This design was run with modified .lib files in place of the original ASAP7 PDK's. Gate delays, capacitances and power were changed (see the excerpt below), so these are not the results of the original ASAP7. The PDK's .lef, .gds and wire RC files are unchanged.

[src/rtl/k_and_s_pkg.sv]
// Shared K&S encodings: instruction decode, control FSM states, ALU op codes
// and the control-strobe bundle driven by control_unit.
package k_and_s_pkg;

    localparam int unsigned ALU_OP_W = 2;

    typedef enum logic [3:0] {
        I_NOP    = 4'd0,
        I_LOAD   = 4'd1,
        I_STORE  = 4'd2,
        I_MOVE   = 4'd3,
        I_ADD    = 4'd4,
        I_SUB    = 4'd5,
        I_AND    = 4'd6,
        I_OR     = 4'd7,
        I_BRANCH = 4'd8,
        I_BZERO  = 4'd9,
        I_BNZERO = 4'd10,
        I_BNEG   = 4'd11,
        I_BNNEG  = 4'd12,
        I_BOV    = 4'd13,
        I_BNOV   = 4'd14,
        I_HALT   = 4'd15
    } decoded_instruction_type;

    typedef enum logic [3:0] {
        RST       = 4'd0,
        FETCH     = 4'd1,
        DECODE    = 4'd2,
        LOAD_S    = 4'd3,
        STORE_S   = 4'd4,
        MOVE_S    = 4'd5,
        ALU_S     = 4'd6,
        BRANCH_S  = 4'd7,
        HALT_S    = 4'd8,
        STEP_WAIT = 4'd9
    } ctrl_state_type;

    localparam logic [ALU_OP_W-1:0] ALU_OR  = 2'b00;
    localparam logic [ALU_OP_W-1:0] ALU_ADD = 2'b01;
    localparam logic [ALU_OP_W-1:0] ALU_SUB = 2'b10;
    localparam logic [ALU_OP_W-1:0] ALU_AND = 2'b11;

    typedef struct packed {
        logic                halt;
        logic                branch;
        logic                pc_enable;
        logic                ir_enable;
        logic                addr_sel;
        logic                c_sel;
        logic [ALU_OP_W-1:0] operation;
        logic                write_reg_enable;
        logic                flags_reg_enable;
        logic                ram_write_enable;
    } ctrl_bus_type;

    function automatic logic is_branch(input decoded_instruction_type instr);
        return (instr >= I_BRANCH) && (instr <= I_BNOV);
    endfunction

    function automatic logic is_alu(input decoded_instruction_type instr);
        return (instr >= I_ADD) && (instr <= I_OR);
    endfunction

    // Unknown opcodes map to OR, which is also the MOVE pass-through op.
    function automatic logic [ALU_OP_W-1:0] alu_op_of(input decoded_instruction_type instr);
        case (instr)
            I_ADD:   return ALU_ADD;
            I_SUB:   return ALU_SUB;
            I_AND:   return ALU_AND;
            default: return ALU_OR;
        endcase
    endfunction

endpackage

[src/rtl/control_unit_branch_eval.sv]
// Combinational taken/not-taken decision for the K&S conditional branches.
module branch_eval
    import k_and_s_pkg::*;
(
    input  decoded_instruction_type decoded_instruction,
    input  logic                    zero_op,
    input  logic                    neg_op,
    input  logic                    signed_overflow,
    output logic                    taken_c
);

    always_comb begin
        taken_c = 1'b0;
        case (decoded_instruction)
            I_BRANCH: taken_c = 1'b1;
            I_BZERO:  taken_c = zero_op;
            I_BNZERO: taken_c = ~zero_op;
            I_BNEG:   taken_c = neg_op;
            I_BNNEG:  taken_c = ~neg_op;
            I_BOV:    taken_c = signed_overflow;
            I_BNOV:   taken_c = ~signed_overflow;
            default:  taken_c = 1'b0;
        endcase
    end

endmodule

[src/rtl/control_unit.sv]
// K&S multi-cycle control FSM: fetch, decode, execute; drives datapath strobes.
// Optional single-step mode (step input, STEP_WAIT state) under KS_SINGLE_STEP_EN.
module control_unit
    import k_and_s_pkg::*;
(
    input  logic                    clk,
    input  logic                    rst_n,
`ifdef KS_SINGLE_STEP_EN
    input  logic                    step,
`endif
    input  decoded_instruction_type decoded_instruction,
    input  logic                    zero_op,
    input  logic                    neg_op,
    input  logic                    unsigned_overflow,
    input  logic                    signed_overflow,
    output logic                    branch,
    output logic                    pc_enable,
    output logic                    ir_enable,
    output logic                    addr_sel,
    output logic                    c_sel,
    output logic [ALU_OP_W-1:0]     operation,
    output logic                    write_reg_enable,
    output logic                    flags_reg_enable,
    output logic                    ram_write_enable,
    output logic                    halt
);

    // Where an instruction goes once it has finished executing.
`ifdef KS_SINGLE_STEP_EN
    localparam ctrl_state_type NEXT_FETCH = STEP_WAIT;
`else
    localparam ctrl_state_type NEXT_FETCH = FETCH;
`endif

    ctrl_state_type state, state_next;
    ctrl_bus_type   ctrl_c;
    logic           taken_c;

    // The branch logic only looks at the signed flags.
    logic unused_flags;
    assign unused_flags = unsigned_overflow;

    branch_eval u_branch_eval (
        .decoded_instruction (decoded_instruction),
        .zero_op             (zero_op),
        .neg_op              (neg_op),
        .signed_overflow     (signed_overflow),
        .taken_c             (taken_c)
    );

    // Async reset: strobes are decoded from state, so they drop with rst_n.
    always_ff @(posedge clk or negedge rst_n) begin
        if (!rst_n) begin
            state <= RST;
        end else begin
            state <= state_next;
        end
    end

    always_comb begin
        state_next = state;
        ctrl_c     = '0;
        case (state)
            RST: begin
                state_next = FETCH;
            end
            FETCH: begin
                ctrl_c.addr_sel  = 1'b1;
                ctrl_c.ir_enable = 1'b1;
                ctrl_c.pc_enable = 1'b1;
                state_next       = DECODE;
            end
            DECODE: begin
                if (decoded_instruction == I_LOAD) begin
                    state_next = LOAD_S;
                end else if (decoded_instruction == I_STORE) begin
                    state_next = STORE_S;
                end else if (decoded_instruction == I_MOVE) begin
                    state_next = MOVE_S;
                end else if (is_alu(decoded_instruction)) begin
                    state_next = ALU_S;
                end else if (is_branch(decoded_instruction)) begin
                    state_next = BRANCH_S;
                end else if (decoded_instruction == I_HALT) begin
                    state_next = HALT_S;
                end else begin
                    state_next = NEXT_FETCH;
                end
            end
            LOAD_S: begin
                ctrl_c.write_reg_enable = 1'b1;
                state_next              = NEXT_FETCH;
            end
            STORE_S: begin
                ctrl_c.ram_write_enable = 1'b1;
                state_next              = NEXT_FETCH;
            end
            MOVE_S: begin
                ctrl_c.operation        = ALU_OR;
                ctrl_c.c_sel            = 1'b1;
                ctrl_c.write_reg_enable = 1'b1;
                state_next              = NEXT_FETCH;
            end
            ALU_S: begin
                ctrl_c.operation        = alu_op_of(decoded_instruction);
                ctrl_c.c_sel            = 1'b1;
                ctrl_c.write_reg_enable = 1'b1;
                ctrl_c.flags_reg_enable = 1'b1;
                state_next              = NEXT_FETCH;
            end
            BRANCH_S: begin
                // Not taken needs no strobe: PC already advanced in FETCH.
                ctrl_c.pc_enable = taken_c;
                ctrl_c.branch    = taken_c;
                state_next       = NEXT_FETCH;
            end
            HALT_S: begin
                ctrl_c.halt = 1'b1;
                state_next  = HALT_S;
            end
`ifdef KS_SINGLE_STEP_EN
            STEP_WAIT: begin
                if (step) begin
                    state_next = FETCH;
                end
            end
`endif
            default: begin
                state_next = RST;
            end
        endcase
    end

    assign halt             = ctrl_c.halt;
    assign branch           = ctrl_c.branch;
    assign pc_enable        = ctrl_c.pc_enable;
    assign ir_enable        = ctrl_c.ir_enable;
    assign addr_sel         = ctrl_c.addr_sel;
    assign c_sel            = ctrl_c.c_sel;
    assign operation        = ctrl_c.operation;
    assign write_reg_enable = ctrl_c.write_reg_enable;
    assign flags_reg_enable = ctrl_c.flags_reg_enable;
    assign ram_write_enable = ctrl_c.ram_write_enable;

endmodule

[config.mk]
export PLATFORM = asap7
export DESIGN_NAME = control_unit
export DESIGN_NICKNAME = d
export VERILOG_FILES = /design/src/rtl/k_and_s_pkg.sv /design/src/rtl/control_unit_branch_eval.sv /design/src/rtl/control_unit.sv
export SDC_FILE = /design/constraint.sdc
export NUM_CORES = 1
export LEC_CHECK = 0
export BC_NLDM_LIB_FILES = /design/modified/asap7sc7p5t_AO_RVT_FF_nldm_211120.lib /design/modified/asap7sc7p5t_INVBUF_RVT_FF_nldm_220122.lib /design/modified/asap7sc7p5t_OA_RVT_FF_nldm_211120.lib /design/modified/asap7sc7p5t_SIMPLE_RVT_FF_nldm_211120.lib /design/modified/asap7sc7p5t_SEQ_RVT_FF_nldm_220123.lib
export BUFFER_PORTS_ARGS = -buffer_cell BUFx2_ASAP7_75t_R
export CAP_MARGIN = 25
export CORE_AREA = 0.5 0.5 4.6 4.8
export CORNER = BC
export DETAILED_ROUTE_END_ITERATION = 8
export DIE_AREA = 0 0 5.1 5.3
export PLACE_DENSITY_LB_ADDON = 0.25
export SETUP_SLACK_MARGIN = 5.0
export SYNTH_ARGS = -nofsm -noshare
export SYNTH_HDL_FRONTEND = slang
export SYNTH_SLANG_ARGS = --single-unit
[constraint.sdc]
# times in ps, capacitances in fF
create_clock -name clk -period 230 [get_ports clk]
set_input_delay 46 -clock clk [delete_from_list [all_inputs] [get_ports clk]]
set_output_delay 46 -clock clk [all_outputs]
set_load 10 [all_outputs]
[asap7_excerpts/config.mk]
# From asap7/config.mk (excerpt)
# The design's config.mk overrides what is set with ?=.
export DONT_USE_CELLS          = *x1p*_ASAP7* *xp*_ASAP7*
export DONT_USE_CELLS          += SDF* ICG*
export IO_PLACER_H             ?= M4
export IO_PLACER_V             ?= M5
export PLACE_DENSITY ?= 0.60
export MIN_ROUTING_LAYER       ?= M2
export MIN_CLK_ROUTING_LAYER   ?= M4
export MAX_ROUTING_LAYER       ?= M7
[asap7_excerpts/tech.lef]
# From asap7/lef/asap7_tech_1x_201209.lef (excerpt)
LAYER M1
  TYPE ROUTING ;
  DIRECTION VERTICAL ;
  PITCH 0.036 ;
  WIDTH 0.018 ;
END M1
LAYER M2
  TYPE ROUTING ;
  DIRECTION HORIZONTAL ;
  WIDTH 0.018 ;
  PITCH 0.045 0.036 ;
END M2
LAYER M3
  TYPE ROUTING ;
  DIRECTION VERTICAL ;
  PITCH 0.036 ;
  WIDTH 0.018 ;
END M3
LAYER M4
  TYPE ROUTING ;
  DIRECTION HORIZONTAL ;
  PITCH 0.048 ;
  WIDTH 0.024 ;
END M4
LAYER M5
  TYPE ROUTING ;
  DIRECTION VERTICAL ;
  PITCH 0.048 ;
  WIDTH 0.024 ;
END M5
LAYER M6
  TYPE ROUTING ;
  DIRECTION HORIZONTAL ;
  PITCH 0.064 ;
  WIDTH 0.032 ;
END M6
LAYER M7
  TYPE ROUTING ;
  DIRECTION VERTICAL ;
  PITCH 0.064 ;
  WIDTH 0.032 ;
  TYPE ROUTING ;
  DIRECTION VERTICAL ;
END M7
# From asap7/lef/asap7sc7p5t_28_R_1x_220121a.lef (excerpt)
SITE asap7sc7p5t
  CLASS CORE ;
  SIZE 0.054 BY 0.270 ;
END asap7sc7p5t
[asap7_excerpts/setRC.tcl]
# From asap7/setRC.tcl (excerpt)
# kohm/um and fF/um, for estimates until the routed wires are extracted.
set_layer_rc -layer M2 -resistance 4.62311E-02 -capacitance 1.84542E-01
set_layer_rc -layer M3 -resistance 3.63251E-02 -capacitance 1.53955E-01
set_layer_rc -layer M4 -resistance 2.03083E-02 -capacitance 1.89434E-01
set_layer_rc -layer M5 -resistance 1.93005E-02 -capacitance 1.71593E-01
set_layer_rc -layer M6 -resistance 1.18619E-02 -capacitance 1.76146E-01
set_layer_rc -layer M7 -resistance 1.25311E-02 -capacitance 1.47030E-01
set_wire_rc -signal -resistance 3.23151E-02 -capacitance 1.73323E-01
set_wire_rc -clock -resistance 5.13971E-02 -capacitance 1.44549E-01
[asap7_excerpts/modified/cells.lib]
/* modified .lib (not the original values) */
/* Excerpt of the modified library that the flow read. Cells: for some kinds of gate, the type with
   the most instances after synthesis (run 1). It also covers part of the worst setup path after
   synthesis (run 1). Some of that path's arcs have their delay table, with only the index points
   near the path's slews and loads. Where several tables fit an arc's edges, the slowest sets its
   delay; tables that set no delay on this path are left out. Further tables are examples, with
   their first few index points only. All files have the units and conditions of the first. Other
   cells, attributes and tables are omitted. */
/* /design/modified/asap7sc7p5t_AO_RVT_FF_nldm_211120.lib (modified) */
library (asap7sc7p5t_AO_RVT_FF_nldm_211120) {
  delay_model : table_lookup;
  capacitive_load_unit (1,ff);
  leakage_power_unit : "1pW";
  time_unit : "1ps";
  voltage_unit : "1V";
  nom_voltage : 0.77;
  lu_table_template (delay_template_7x7_x1) {
    variable_1 : input_net_transition;
    variable_2 : total_output_net_capacitance;
  }
  cell (AO21x1_ASAP7_75t_R) {
    area : 0.08748;
    leakage_power () {
      value : 80.3748;
    }
    pin (Y) {
      direction : output;
      function : "(A1 * A2) + (B)";
    }
    pin (A1) {
      direction : input;
      capacitance : 0.502206;
    }
    pin (A2) {
      direction : input;
      capacitance : 0.51368;
    }
    pin (B) {
      direction : input;
      capacitance : 0.513915;
    }
  }
  cell (AO221x1_ASAP7_75t_R) {
    area : 0.1458;
    pin (Y) {
      direction : output;
      function : "(A1 * A2) + (B1 * B2) + (C)";
      timing () {
        related_pin : "C";
        timing_sense : positive_unate;
        timing_type : combinational;
        when : "(A1 * !A2 * B1 * !B2)";
        cell_fall (delay_template_7x7_x1) {
          index_1 ("5, 10");
          index_2 ("0.72, 1.44");
          values ( \
            "26.6427, 29.9011", \
            "28.0709, 31.3412" \
          );
        }
      }
    }
    pin (A1) {
      direction : input;
      capacitance : 0.424762;
    }
    pin (A2) {
      direction : input;
      capacitance : 0.397072;
    }
    pin (B1) {
      direction : input;
      capacitance : 0.462052;
    }
    pin (B2) {
      direction : input;
      capacitance : 0.435445;
    }
    pin (C) {
      direction : input;
      capacitance : 0.432874;
    }
  }
}
/* /design/modified/asap7sc7p5t_INVBUF_RVT_FF_nldm_220122.lib (modified) */
library (asap7sc7p5t_INVBUF_RVT_FF_nldm_211120) {
  lu_table_template (delay_template_7x7_x1) {
    variable_1 : input_net_transition;
    variable_2 : total_output_net_capacitance;
  }
  power_lut_template (power_template_7x7_x1) {
    variable_1 : input_transition_time;
    variable_2 : total_output_net_capacitance;
  }
  cell (BUFx6f_ASAP7_75t_R) {
    area : 0.1458;
    leakage_power () {
      value : 177.432;
    }
    pin (Y) {
      direction : output;
      function : "A";
      timing () {
        related_pin : "A";
        timing_sense : positive_unate;
        timing_type : combinational;
        cell_rise (delay_template_7x7_x1) {
          index_1 ("5, 10");
          index_2 ("2.88, 5.76");
          values ( \
            "14.0863, 16.2267", \
            "16.0716, 18.2011" \
          );
        }
      }
      internal_power () {
        related_pin : "A";
        rise_power (power_template_7x7_x1) {
          index_1 ("5, 10, 20");
          index_2 ("2.88, 5.76, 11.52");
          values ( \
            "0.630736, 0.656508, 0.686928", \
            "0.615318, 0.639619, 0.661317", \
            "0.608569, 0.626193, 0.637644" \
          );
        }
      }
    }
    pin (A) {
      direction : input;
      capacitance : 0.946544;
    }
  }
  cell (INVx1_ASAP7_75t_R) {
    area : 0.04374;
    leakage_power () {
      value : 29.0284;
    }
    pin (Y) {
      direction : output;
      function : "!A";
      timing () {
        related_pin : "A";
        timing_sense : negative_unate;
        timing_type : combinational;
        cell_rise (delay_template_7x7_x1) {
          index_1 ("5, 10");
          index_2 ("0.72, 1.44");
          values ( \
            "3.86104, 5.32916", \
            "4.9598, 6.57931" \
          );
        }
      }
    }
    pin (A) {
      direction : input;
      capacitance : 0.635856;
    }
  }
}
/* /design/modified/asap7sc7p5t_OA_RVT_FF_nldm_211120.lib (modified) */
library (asap7sc7p5t_OA_RVT_FF_nldm_211120) {
  lu_table_template (delay_template_7x7_x1) {
    variable_1 : input_net_transition;
    variable_2 : total_output_net_capacitance;
  }
  cell (OA211x2_ASAP7_75t_R) {
    area : 0.11664;
    leakage_power () {
      value : 104.376;
    }
    pin (Y) {
      direction : output;
      function : "(A1 * B * C) + (A2 * B * C)";
      timing () {
        related_pin : "A1";
        timing_sense : positive_unate;
        timing_type : combinational;
        cell_rise (delay_template_7x7_x1) {
          index_1 ("5, 10");
          index_2 ("1.44, 2.88, 5.76");
          values ( \
            "13.1641, 15.1256, 18.3652", \
            "14.1295, 16.0259, 19.2811" \
          );
        }
      }
    }
    pin (A1) {
      direction : input;
      capacitance : 0.562813;
    }
    pin (A2) {
      direction : input;
      capacitance : 0.593236;
    }
    pin (B) {
      direction : input;
      capacitance : 0.454498;
    }
    pin (C) {
      direction : input;
      capacitance : 0.465151;
    }
  }
}
/* /design/modified/asap7sc7p5t_SIMPLE_RVT_FF_nldm_211120.lib (modified) */
library (asap7sc7p5t_SIMPLE_RVT_FF_nldm_250407) {
  lu_table_template (delay_template_7x7) {
    variable_1 : input_net_transition;
    variable_2 : total_output_net_capacitance;
  }
  power_lut_template (power_template_7x7) {
    variable_1 : input_transition_time;
    variable_2 : total_output_net_capacitance;
  }
  cell (AND4x1_ASAP7_75t_R) {
    area : 0.10206;
    cell_leakage_power : 63.283;
    leakage_power () {
      value : 63.283;
    }
    pin (Y) {
      direction : output;
      function : "(A * B * C * D)";
      timing () {
        related_pin : "C";
        timing_sense : positive_unate;
        timing_type : combinational;
        cell_fall (delay_template_7x7) {
          index_1 ("5, 10, 20");
          index_2 ("0.72, 1.44, 2.88");
          values ( \
            "9.81469, 11.4745, 14.4716", \
            "11.244, 12.9089, 15.914", \
            "13.7098, 15.3969, 18.4223" \
          );
        }
      }
      internal_power () {
        related_pin : "D";
        rise_power (power_template_7x7) {
          index_1 ("5, 10");
          index_2 ("0.72, 1.44, 2.88");
          values ( \
            "0.51966, 0.529504, 0.545745", \
            "0.506304, 0.515959, 0.531545" \
          );
        }
      }
    }
    pin (A) {
      direction : input;
      capacitance : 0.558952;
    }
    pin (B) {
      direction : input;
      capacitance : 0.52178;
    }
    pin (C) {
      direction : input;
      capacitance : 0.520294;
    }
    pin (D) {
      direction : input;
      capacitance : 0.535548;
    }
  }
  cell (NAND2x1_ASAP7_75t_R) {
    area : 0.08748;
    cell_leakage_power : 43.8137;
    leakage_power () {
      value : 43.8137;
    }
    pin (Y) {
      direction : output;
      function : "(!A) + (!B)";
      timing () {
        related_pin : "A";
        timing_sense : negative_unate;
        timing_type : combinational;
        cell_rise (delay_template_7x7) {
          index_1 ("5, 10, 20");
          index_2 ("0.72, 1.44");
          values ( \
            "8.29779, 10.4402", \
            "10.0516, 12.2068", \
            "13.1549, 15.7193" \
          );
        }
      }
    }
    pin (A) {
      direction : input;
      capacitance : 1.00345;
    }
    pin (B) {
      direction : input;
      capacitance : 1.00491;
    }
  }
  cell (NOR2x1_ASAP7_75t_R) {
    area : 0.08748;
    cell_leakage_power : 30.7348;
    leakage_power () {
      value : 30.7348;
    }
    pin (Y) {
      direction : output;
      function : "(!A * !B)";
      timing () {
        related_pin : "A";
        timing_sense : negative_unate;
        timing_type : combinational;
        cell_fall (delay_template_7x7) {
          index_1 ("5, 10, 20");
          index_2 ("0.72, 1.44");
          values ( \
            "8.01152, 10.0635", \
            "9.74578, 11.8181", \
            "12.3838, 15.0107" \
          );
        }
      }
    }
    pin (A) {
      direction : input;
      capacitance : 1.11123;
    }
    pin (B) {
      direction : input;
      capacitance : 1.12627;
    }
  }
  cell (OR2x2_ASAP7_75t_R) {
    area : 0.08748;
    cell_leakage_power : 93.9831;
    leakage_power () {
      value : 93.9831;
    }
    pin (Y) {
      direction : output;
      function : "(A) + (B)";
    }
    pin (A) {
      direction : input;
      capacitance : 0.57986;
    }
    pin (B) {
      direction : input;
      capacitance : 0.577762;
    }
  }
  cell (OR3x2_ASAP7_75t_R) {
    area : 0.10206;
    pin (Y) {
      direction : output;
      function : "(A) + (B) + (C)";
      timing () {
        related_pin : "C";
        timing_sense : positive_unate;
        timing_type : combinational;
        cell_fall (delay_template_7x7) {
          index_1 ("5, 10");
          index_2 ("5.76, 11.52, 23.04");
          values ( \
            "33.6711, 41.999, 56.8708", \
            "34.6045, 42.9341, 57.8219" \
          );
        }
      }
    }
    pin (A) {
      direction : input;
      capacitance : 0.661117;
    }
    pin (B) {
      direction : input;
      capacitance : 0.619265;
    }
    pin (C) {
      direction : input;
      capacitance : 0.649842;
    }
  }
  cell (TIEHIx1_ASAP7_75t_R) {
    area : 0.04374;
    cell_leakage_power : 0.648635;
    leakage_power () {
      value : 0.648635;
    }
    pin (H) {
      direction : output;
      function : "1";
    }
  }
  cell (XNOR2x2_ASAP7_75t_R) {
    area : 0.16038;
    cell_leakage_power : 183.694;
    leakage_power () {
      value : 183.694;
    }
    pin (Y) {
      direction : output;
      function : "(A * B) + (!A * !B)";
      timing () {
        related_pin : "A";
        timing_sense : non_unate;
        timing_type : combinational;
        cell_rise (delay_template_7x7) {
          index_1 ("5, 10");
          index_2 ("1.44, 2.88, 5.76");
          values ( \
            "18.2471, 20.2424, 23.8247", \
            "19.2638, 21.2639, 24.8426" \
          );
        }
      }
    }
    pin (A) {
      direction : input;
      capacitance : 1.11471;
    }
    pin (B) {
      direction : input;
      capacitance : 1.04477;
    }
  }
}
/* /design/modified/asap7sc7p5t_SEQ_RVT_FF_nldm_220123.lib (modified) */
library (asap7sc7p5t_SEQ_RVT_FF_nldm_220123) {
  lu_table_template (delay_template_7x7) {
    variable_1 : input_net_transition;
    variable_2 : total_output_net_capacitance;
  }
  power_lut_template (passive_power_template_7x1) {
    variable_1 : input_transition_time;
  }
  cell (DFFASRHQNx1_ASAP7_75t_R) {
    area : 0.37908;
    leakage_power () {
      value : 175.417;
    }
    pin (QN) {
      direction : output;
      function : "IQN";
      timing () {
        related_pin : "CLK";
        timing_sense : non_unate;
        timing_type : rising_edge;
        cell_rise (delay_template_7x7) {
          index_1 ("5, 10, 20");
          index_2 ("0.72, 1.44");
          values ( \
            "24.383, 26.714", \
            "25.3829, 27.7207", \
            "27.1701, 29.5081" \
          );
        }
      }
    }
    pin (CLK) {
      direction : input;
      capacitance : 0.342143;
      internal_power () {
        when : "(!D * !RESETN * !SETN * !QN)";
        rise_power (passive_power_template_7x1) {
          index_1 ("5, 10, 20");
          values ( \
            "0.38133, 0.375812, 0.370468" \
          );
        }
      }
    }
    pin (D) {
      direction : input;
      capacitance : 0.423932;
    }
    pin (RESETN) {
      direction : input;
      capacitance : 0.545978;
    }
    pin (SETN) {
      direction : input;
      capacitance : 0.791833;
    }
    ff (IQN,IQNN) {
      clear : "!SETN";
      clocked_on : "CLK";
      next_state : "!D";
      preset : "!RESETN";
    }
  }
}
The following results are with the modified .lib, not the original.
The excerpt's cells in the synthesized netlist (run 1)
Cells by type: INVx1 (count 9, area of all instances 0.394 µm²); AND4x1 (count 7, area of all instances 0.714 µm²); DFFASRHQNx1 (count 4, area of all instances 1.516 µm²); BUFx6f (count 3, area of all instances 0.437 µm²); OA211x2 (count 3, area of all instances 0.350 µm²); NOR2x1 (count 3, area of all instances 0.262 µm²); AO21x1 (count 2, area of all instances 0.175 µm²); NAND2x1 (count 2, area of all instances 0.175 µm²); OR2x2 (count 2, area of all instances 0.175 µm²); XNOR2x2 (count 1, area of all instances 0.160 µm²); AO221x1 (count 1, area of all instances 0.146 µm²); OR3x2 (count 1, area of all instances 0.102 µm²); TIEHIx1 (count 1, area of all instances 0.044 µm²); types not in the excerpt (12) (count 22, area of all instances 2.216 µm²); all cells (count 61, area of all instances 6.867 µm²).

Worst setup path after synthesis (run 1), arc by arc
Ideal clock, no wire load.

Kind: input port to output port. Input arrival: 46.0 ps.

Arcs: BUFx6f (arc A->Y, edge in and out rise->rise, input transition 0.0 ps, fanout 7, load 5.30 fF, cell delay 13.9 ps, arrival at the output 59.9 ps); NOR2x1 (arc A->Y, edge in and out rise->fall, input transition 10.9 ps, fanout 1, load 0.43 fF, cell delay 9.1 ps, arrival at the output 69.0 ps); AO221x1 (arc C->Y, edge in and out fall->fall, input transition 8.9 ps, fanout 1, load 0.51 fF, cell delay 26.8 ps, arrival at the output 95.8 ps); AND4x1 (arc C->Y, edge in and out fall->fall, input transition 9.9 ps, fanout 2, load 1.23 fF, cell delay 12.4 ps, arrival at the output 108.2 ps); OR3x2 (arc C->Y, edge in and out fall->fall, input transition 7.4 ps, fanout 1, load 10.00 fF, cell delay 40.3 ps, arrival at the output 148.5 ps).

Arrival: 148.5 ps. Data required time: 184.0 ps. Slack: 35.5 ps.

The following results are with the modified .lib, not the original.
==> key figures, run 1 <==
GRT
  • Gr ovfl total: 0
  • Vias in the first global route: around 550
  • Total GRT Usage: 0.05687
  • Largest net degree at the start of global routing: 10
  • First-pass GRT wire length: slightly below 200 µm

Clock tree
  • Setup bufs post-CTS: 0
  • Cts hold-fix bufs: 0
  • Clock buffer count from CTS: 3
  • Htree depth: 1
  • Deepest clock path buffer count: 2
  • Worst-path clk slew: a little under 8 ps
  • Clock Sinks: 4
  • Clock Latency Late Sink: between 30 and 40 ps
  • Root buffer cell: BUFx2
  • Resize count post-CTS: 0
  • CTS tree: done

Die
  • Initial Util: 0.4187
  • DIE WIDTH: around 5.1 µm
  • Die area: about 27 µm²
  • Core Box Area: roughly 16 µm²
  • Row Count: 15
  • I/O pin cnt: 21
  • Die H: 5.300 µm

Timing
  • Measured slew at the worst slew-check pin: ~44 ps
  • Fin crit share: 0.9559
  • Final hold vios: 0
  • Setup violations, final: 0
  • RSZ-0062 raised after global routing: no
  • Final setup TNS: 0 ps
  • Clock skew: 0.8471 ps
  • Max_slew headroom: 0.8631
  • Fin crit period: roughly 220 ps
  • Max Clk Rate: roughly 4500 MHz
  • Final max-slew violation count: 0

Yosys
  • Most common cell in the netlist: INVx1
  • Yosys warning count: 1
  • FF+latch count, synth: 4
  • Mean post-synth cell area: around 0.11 µm²
  • Synth top area share: 0.2208
  • Top cells by area in the synthesized netlist: DFFASRHQNx1, AND4x1, AND3x1
  • Mapped Area: ~6.9 µm²
  • Synth unique cells: 25
  • Area leader, netlist: DFFASRHQNx1
  • Gate Count Post-Synth: 61
  • Post-synthesis async set-or-reset flop share: 1.000
  • Most frequent cells after synthesis: INVx1, AND4x1, AND3x1, DFFASRHQNx1
  • Seq/Total Area, Yosys: 0.2208
  • Main flop type after synthesis: DFFASRHQNx1

Status
  • Run status: finished clean

Detailed routing
  • First-pass iteration count of the detailed router: 2
  • Post-route ant nets: 0
  • DRT iter0 DRCs: 6
  • Drt total wl: approximately 120 µm
  • Via/cell ratio: between 5 and 6
  • Wire length on M2: between 40 and 50 µm
  • Routed wire per std cell: about 1.1 µm
  • Top Metal Used: M5
  • M3 Wirelength: 60 µm
  • # DRC: 0
  • Vias: 591
  • M4 Wirelength: ~6 µm

Power and ir drop
  • Static leakage: roughly 4.3 nW
  • Power Internal: 0.1479 mW
  • Combinational fraction of design power: 0.721
  • Power Density: roughly 34000 mW/mm²
  • Sequential power share: 0.198
  • Clock power share: 0.081
  • Sw frac: 0.4961
  • Worst VDD drop: approximately 5.9 mV
  • Switching Power: 0.1456 mW

Layout
  • Largest register FFs: 4
  • Filler cell count in the final layout: roughly 110
  • Biggest register: state
  • Synth-to-Final Area Change: 26.97%
  • Ant diodes: 0
  • Post-Route Utilization: 0.5316
  • Area of the multi-input gates: roughly 4.0 µm²
  • Fin nets: 91
  • Ratio of cells with drive above 1 in the final layout: 0.5063
  • Register area: 1.516 µm²
  • Regs by FF count: state (4)

Min path
  • Worst hold path type: in -> async

Setup path
  • Startpoint class of the critical path: register
  • Worst Path Max Fanout: 9
  • Worst endpoint required time: about 180 ps
  • CP arrival: 174 ps
  • Worst setup EP type: output pin
  • Critical setup path kind: reg -> out

Run
  • Max-cap violations: 0

Place
  • Placer's final routability congestion estimate: ~0.48
  • Port Buffers: 19
  • DP Wirelength: roughly 96 µm
## kinds of logic after synthesis
kind of cell    count (synthesis)  share of synthesized area
simple gates                   25                     0.3482
buf+inv                        18                     0.1953
compound gates                 11                     0.1826
flops                           4                     0.2208
xor+xnor                        2                    0.04671
other cells                     1                   0.006369
## power by group through the flow
stage,clock [mW],combinational [mW],sequential (mW)
after floorplan,0,0.211,0.0465
after global placement,0,0.209,0.0585
after detailed placement,0,0.210,0.0583
after CTS,0.0240,0.211,0.0578
after global routing,0.0254,0.217,0.0588
final,0.0239,0.212,0.0580
## cells in the final DEF (no fill, tap or decap), types with 2 or more instances in the layout
cell          n
NAND2x1       2
AO21x1        2
OA211x2       3
OR2x2         2
AND4x1        7
AND3x1        5
INVx1         9
BUFx2        21
OA21x2        3
BUFx3         3
AND2x2        2
DFFASRHQNx1   4
NOR2x1        3
TIEHIx1       4
## through the flow
stage / cell area, µm² / hold slack [ps] / worst slack [ps] / power, mW / cells
floorplan: 6.998 / 34.84 / 35.52 / 0.2577 / 64
global placement: 8.486 / 43.51 / 7.478 / 0.2679 / 106
detailed placement: 8.486 / 44.41 / 6.657 / 0.2682 / 106
CTS: 8.704 / 18.67 / 6.893 / 0.2924 / 109
global route: 8.719 / 18.21 / 5.400 / 0.3012 / 109
finish: 8.719 / 18.64 / 10.14 / 0.2936 / 109
## path summary, 6_finish.rpt
kind / startpoint / endpoint / slack [ps] / cells past startpoint
min: rst_n / state[1] / 19 / 1
min in group clk: state[3] / state[0] / 45 / 2
max in group asynchronous: rst_n / state[2] / 204 / 1
max reg2reg: state[0] / state[1] / 117 / 4
min reg2reg: state[3] / state[0] / 45 / 2
max: state[2] / branch / 10 / 5
## routing by layer
metal,track usage,vias to the layer above
M3,0.1138,34
M5,0.03161,0
M2,0.1227,309
M4,0.008850,12
M6,0,0
M7,0,-
M1,-,236
## critical path, cell delays in order (launching register included)
cell and delay, ps:
DFFASRHQNx1 40, NOR2x1 17, AND3x1 18, AND4x1 21
OR2x2 16, BUFx2 31
## layout make-up
type                    count  area share
flip-flops and latches      4      0.1739
tie cells                   4     0.02007
well taps                  30      0.1003
multi-input cells          38      0.4548
clock buffers               3     0.02508
repair buffers             21      0.1806
inverters                   9     0.04515
No activity file was read; power rests on OpenSTA's default activity.
==> run 2, diff against run 1 <==
--- a/config.mk
+++ b/config.mk
@@ -10,6 +10,7 @@
 export CAP_MARGIN = 25
 export CORE_AREA = 0.5 0.5 4.6 4.8
 export CORNER = BC
+export CTS_BUF_LIST = BUFx4_ASAP7_75t_R BUFx8_ASAP7_75t_R
 export DETAILED_ROUTE_END_ITERATION = 8
 export DIE_AREA = 0 0 5.1 5.3
 export PLACE_DENSITY_LB_ADDON = 0.25
The following results are with the modified .lib, not the original.
==> run 2 against run 1 <==
Net effect:
- critical path depth did not move
- register-to-register slack worse by 7 ps
- clock power rose by 56%
- total power up 8.1%
- design area increased by 4.2%
- clock skew down 0.42 ps
- sequential share of layout area fell by 0.70 points
- non-clock buffer count increased by 3
- via count increased by 1.4%
- sequential cell count unchanged
- first-iteration DRC count decreased by 33%
- critical path type unchanged
==> key figures, run 2 (synthesis results as in run 1) <==
Place
  • Place WS: roughly 6.7 ps
  • Placer's final routability congestion estimate: between 0.4 and 0.5
  • DP Wirelength: approximately 96 µm
  • Port Buffers: 19

Clock tree
  • Clock Latency Late Sink: 41 ps
  • Htree depth: 1
  • CTS tree: done
  • Worst-path clk slew: between 8 and 9 ps
  • Root buffer cell: BUFx4
  • Clock buffer count from CTS: 3
  • Cts hold-fix bufs: 0
  • Deepest clock path buffer count: 2
  • Clock Sinks: 4

Timing
  • Final setup TNS: 0 ps
  • Final hold vios: 0
  • Measured slew at the worst slew-check pin: 43.81 ps
  • Worst setup margin: approximately 12 ps
  • Max_slew headroom: 0.8631
  • RSZ-0062 raised after global routing: no
  • Max Clk Rate: between 4000 and 5000 MHz
  • Final max-slew violation count: 0
  • Setup violations, final: 0
  • Clock skew: approximately 0.42 ps
  • Fin crit period: between 200 and 250 ps
  • Fin crit share: 0.9481

Setup path
  • Worst setup EP type: output pin
  • Worst endpoint required time: ~180 ps
  • R2R cell count: 4
  • Startpoint class of the critical path: register
  • Worst R2R Start: state[1]
  • Worst Path Max Fanout: 5
  • Critical setup path kind: reg -> out
  • RR Endpoint: state[1]
  • Reg-to-reg setup timing slack: 110 ps
  • CP arrival: about 170 ps

Power and ir drop
  • Combinational fraction of design power: 0.715
  • Power Internal: roughly 0.17 mW
  • Sw frac: 0.4639
  • Static leakage: 4.642 nW
  • Tot Pwr: 0.3174 mW
  • Clock power share: 0.118
  • Switching Power: roughly 0.15 mW
  • Worst VDD drop: approximately 6.3 mV
  • Power Density: 34940 mW/mm²
  • Sequential power share: 0.167

Min path
  • Worst hold path type: in -> async

Detailed routing
  • # DRC: 0
  • Post-route ant nets: 0
  • Via/cell ratio: approximately 5.3
  • Drt total wl: roughly 120 µm
  • Routed wire per std cell: between 1 and 1.5 µm
  • DRT iter0 DRCs: 4
  • First-pass iteration count of the detailed router: 2
  • Vias: between 500 and 600

Layout
  • Fin nets: 94
  • Biggest register: state
  • Ant diodes: 0
  • Ratio of cells with drive above 1 in the final layout: 0.5244
  • Most common cell after layout, fill and taps aside: BUFx2
  • Largest register FFs: 4
  • Regs by FF count: state (4)
  • Most frequent cells in the layout: BUFx2, INVx1, AND4x1, BUFx3, AND3x1
  • Synth-to-Final Area Change: 32.28%
  • Filler cell count in the final layout: a little over 100

Die
  • Initial Util: 0.4187
  • I/O pin cnt: 21
  • Die H: 5.300 µm
  • DIE WIDTH: between 5 and 6 µm
  • Core Box Area: 16.40 µm²
  • Row Count: 15
  • Die area: 27.03 µm²

GRT
  • Total GRT Usage: 0.05717
  • First-pass GRT wire length: approximately 200 µm
  • Largest net degree at the start of global routing: 10
  • Vias in the first global route: roughly 550
  • Gr ovfl total: 0

Run
  • Max-cap violations: 0

Status
  • Run status: finished clean
==> run 2: cell count changes in the layout (fill, tap and decap cells not counted), sizes merged <==
cell | previous run | this run
BUF | 24 | 27
==> run 2: through the flow <==
stage | instance area (µm²) | cells | hold slack, ps | utilization
finish | 9.083 | 112 | 7.573 | 0.5538
global placement | 8.486 | 106 | 43.51 | 0.5173
global route | 9.083 | 112 | 7.736 | 0.5538
floorplan | 6.998 | 64 | 34.84 | -
CTS | 8.821 | 109 | 7.710 | 0.5378
detailed placement | 8.486 | 106 | 44.41 | 0.5173
==> run 2: worst max path at each step <==
stage / start / to / slack, ps / cells after the start
3_3_place_gp: decoded_instruction[1] / pc_enable / 7 / 6
6_report: state[2] / write_reg_enable / 12 / 5
4_1_cts: state[2] / pc_enable / 4 / 5
5_1_grt: decoded_instruction[1] / pc_enable / 9 / 6
2_1_floorplan: decoded_instruction[0] / pc_enable / 36 / 5
3_5_place_dp: decoded_instruction[1] / pc_enable / 7 / 6
==> run 2: power by group through the flow <==
stage,combinational (mW),sequential (mW),clock [mW]
floorplan,0.211,0.0465,0
global placement,0.209,0.0585,0
detailed placement,0.210,0.0583,0
CTS,0.213,0.0577,0.0374
global route,0.233,0.0536,0.0388
finish,0.227,0.0530,0.0374
==> run 2: final cells by class <==
type / count / area (µm²) / share of cell area
multi-input combinational: 38 / 3.966 / 0.4366
timing repair buffer: 24 / 1.852 / 0.2039
sequential: 4 / 1.516 / 0.1669
tie: 4 / 0.1750 / 0.01926
inverter: 9 / 0.3937 / 0.04334
clock buffer: 3 / 0.3062 / 0.03371
tap: 30 / 0.8748 / 0.09631
==> run 2: worst max-delay path, cell delays in order, from the launching register on <==
cell,delay [ps]
DFFASRHQNx1,33
BUFx3,23
XNOR2x2,23
NAND2x1,7
OA211x2,13
BUFx2,31
==> run 2: layer usage <==
layer	routed length (µm)	GRT usage
M7	0	0
M6	0	0
M5	8	0.02995
M4	7	0.008850
M3	59	0.1151
M2	44	0.1244
==> run 2: repair_timing <==
item	in CTS	in global routing
gates cloned	0	0
setup buffers	0	3
hold endpoints to repair	0	0
resized for setup	2	0
endpoints found under the setup margin	2	2
==> run 3, diff against run 2 <==
--- a/config.mk
+++ b/config.mk
@@ -5,14 +5,15 @@
 export SDC_FILE = /design/constraint.sdc
 export NUM_CORES = 1
 export LEC_CHECK = 0
+export ABC_AREA = 1
 export BC_NLDM_LIB_FILES = /design/modified/asap7sc7p5t_AO_RVT_FF_nldm_211120.lib /design/modified/asap7sc7p5t_INVBUF_RVT_FF_nldm_220122.lib /design/modified/asap7sc7p5t_OA_RVT_FF_nldm_211120.lib /design/modified/asap7sc7p5t_SIMPLE_RVT_FF_nldm_211120.lib /design/modified/asap7sc7p5t_SEQ_RVT_FF_nldm_220123.lib
 export BUFFER_PORTS_ARGS = -buffer_cell BUFx2_ASAP7_75t_R
 export CAP_MARGIN = 25
-export CORE_AREA = 0.5 0.5 4.6 4.8
+export CORE_MARGIN = 0.5
+export CORE_UTILIZATION = 44
 export CORNER = BC
 export CTS_BUF_LIST = BUFx4_ASAP7_75t_R BUFx8_ASAP7_75t_R
 export DETAILED_ROUTE_END_ITERATION = 8
-export DIE_AREA = 0 0 5.1 5.3
 export PLACE_DENSITY_LB_ADDON = 0.25
 export SETUP_SLACK_MARGIN = 5.0
 export SYNTH_ARGS = -nofsm -noshare
The following results are with the modified .lib, not the original.
==> run 3 against run 2 <==
Net effect:
- register-to-register slack improved by 26 ps
- first-iteration DRC count unchanged
- global-route usage barely moved
- design area grew 7.1%
- clock skew barely moved
- largest cell class unchanged
- cell count is 9.8% higher
- utilization is 3.1 points higher
- critical endpoint is now branch
==> key figures, run 3 <==
Timing
  • Fin crit share: 0.9188
  • Final setup TNS: 0 ps
  • RSZ-0062 raised after global routing: no
  • Fin crit period: 211.3 ps
  • Setup violations, final: 0
  • Final hold vios: 0
  • Worst setup margin: roughly 19 ps
  • Final max-slew violation count: 0
  • Clock skew: around 0.47 ps
  • Measured slew at the worst slew-check pin: around 44 ps
  • Max Clk Rate: approximately 4700 MHz
  • Max_slew headroom: 0.8633

Die
  • I/O pin cnt: 21
  • Core Box Area: 16.62 µm²
  • Row Count: 15
  • DIE WIDTH: between 5 and 6 µm
  • Die area: about 27 µm²
  • Die H: 5.170 µm
  • Initial Util: 0.4605

Clock tree
  • Clock buffer count from CTS: 3
  • CTS tree: done
  • Root buffer cell: BUFx4
  • Clock Sinks: 4
  • Resize count post-CTS: 0
  • Htree depth: 1
  • Clock Latency Late Sink: 41 ps
  • Setup bufs post-CTS: 0
  • Cts hold-fix bufs: 0
  • Deepest clock path buffer count: 2
  • Worst-path clk slew: 9 ps

Power and ir drop
  • Tot Pwr: approximately 0.32 mW
  • Power Density: approximately 33000 mW/mm²
  • Combinational fraction of design power: 0.722
  • Worst VDD drop: roughly 8.8 mV
  • Power Internal: 0.1626 mW
  • Static leakage: 4.816 nW
  • Sw frac: 0.4901
  • Clock power share: 0.116
  • Sequential power share: 0.162
  • Switching Power: between 0.15 and 0.2 mW

Yosys
  • Top cells by area in the synthesized netlist: DFFASRHQNx1, INVx1, AND3x1
  • Gate Count Post-Synth: 73
  • Synth unique cells: 22
  • Synth top area share: 0.1981
  • FF+latch count, synth: 4
  • Xor and xnor area share after synthesis: 0
  • Simple-gate share of the synthesized area: 0.4590
  • Most common cell in the netlist: INVx1
  • Mapped Area: roughly 7.7 µm²
  • Yosys warning count: 1
  • Compound-Gate Fraction of Synth Area: 0.1467
  • Area leader, netlist: DFFASRHQNx1
  • Post-synthesis async set-or-reset flop share: 1.000
  • Seq/Total Area, Yosys: 0.1981
  • Most frequent cells after synthesis: INVx1, AND3x1, NAND2x1, AND2x2, NOR2x1
  • Main flop type after synthesis: DFFASRHQNx1
  • Largest family of logic cells by synthesized area: simple AND/OR/NAND/NOR gates
  • Mean post-synth cell area: about 0.10 µm²
  • Post-synthesis adder-cell area fraction: 0

Place
  • Port Buffers: 19
  • Placer's final routability congestion estimate: 0.4753
  • DP Wirelength: ~110 µm
  • Placement Cell Area: approximately 9.4 µm²
  • Place WS: 26.71 ps

Setup path
  • Worst path bufs/invs: 4
  • Crit path largest cell delay: roughly 30 ps
  • Critical setup path kind: reg -> out
  • CP arrival: 165 ps
  • Worst endpoint required time: approximately 180 ps
  • Worst Path Max Fanout: 4
  • Crit path max-delay family: buffers and inverters
  • Startpoint class of the critical path: register
  • Highest-delay cell along the critical path: BUFx2
  • Worst setup EP type: output pin
  • Critical-path cell list: INVx1 -> NOR2x1 -> INVx1 -> NOR2x1 -> NAND2x1 -> INVx2 -> BUFx2

Run
  • Max-cap violations: 0

Detailed routing
  • # DRC: 0
  • Post-route ant nets: 0
  • Via/cell ratio: around 4.7
  • Routed wire per std cell: around 0.93 µm
  • Vias: 581
  • First-pass iteration count of the detailed router: 2
  • DRT iter0 DRCs: 4
  • Drt total wl: around 110 µm

Layout
  • Most frequent cells in the layout: BUFx2, INVx1, NAND2x1, AND3x1
  • Regs by FF count: state (4)
  • Largest register FFs: 4
  • Fin nets: ~110
  • Most common cell after layout, fill and taps aside: BUFx2
  • Biggest register: state
  • Post-Route Utilization: 0.5851
  • Ant diodes: 0
  • Synth-to-Final Area Change: 27.06%
  • Fin area: approximately 9.7 µm²
  • Ratio of cells with drive above 1 in the final layout: 0.4301

GRT
  • Gr ovfl total: 0
  • Largest net degree at the start of global routing: 7
  • First-pass GRT wire length: between 200 and 250 µm
  • Vias in the first global route: ~570
  • Total GRT Usage: 0.05705

Status
  • Run status: finished clean

Min path
  • Worst hold path type: in -> async
run 3: cell type report:
cell class	instances	area (µm²)
Tie cell	4	0.1750
Fill cell	119	6.896
Clock buffer	3	0.3062
Inverter	18	0.8311
Tap cell	30	0.8748
Timing Repair Buffer	19	1.385
Multi-Input combinational cell	45	4.636
Sequential cell	4	1.516
run 3: final timing paths:
path | from | to | slack, ps | cells after the start
hold / removal | rst_n | state[0] | 7 | 1
max in group asynchronous | rst_n | state[2] | 216 | 1
min in group clk | state[3] | state[0] | 32 | 2
setup reg to reg | state[2] | state[1] | 137 | 3
hold reg to reg | state[3] | state[0] | 32 | 2
setup / recovery | state[3] | branch | 19 | 7
run 3: power groups by stage:
stage | clock (mW) | sequential [mW] | combinational [mW]
4_1_cts | 0.0373 | 0.0517 | 0.231
3_3_place_gp | 0 | 0.0520 | 0.229
5_1_grt | 0.0387 | 0.0524 | 0.237
3_5_place_dp | 0 | 0.0523 | 0.231
2_1_floorplan | 0 | 0.0514 | 0.214
6_report | 0.0371 | 0.0516 | 0.230
run 3: logic make-up (layout without fill, tap and decap cells):
| group | count (synthesis) | count (layout) |
|---|---|---|
| flip-flops | 4 | 4 |
| buffers and inverters | 23 | 40 |
| AND/OR/NAND/NOR | 35 | 35 |
| other | 1 | 4 |
| AO/OA/AOI/OAI | 10 | 10 |
run 3: metal layers:
metal,part of all wire,global-route usage,vias up,wire length [µm]
M1,-,-,254,-
M2,0.39,0.1283,282,45
M3,0.48,0.1103,34,55
M4,0.070,0.01741,11,8
M5,0.035,0.02299,0,4
M6,0,0,0,0
M7,0,0,-,0
run 3: through the flow:
step	hold slack, ps	std cells
after floorplan	31.03	76
after global placement	32.22	120
after detailed placement	32.50	120
after CTS	7.533	123
after global routing	7.513	123
final	7.380	123
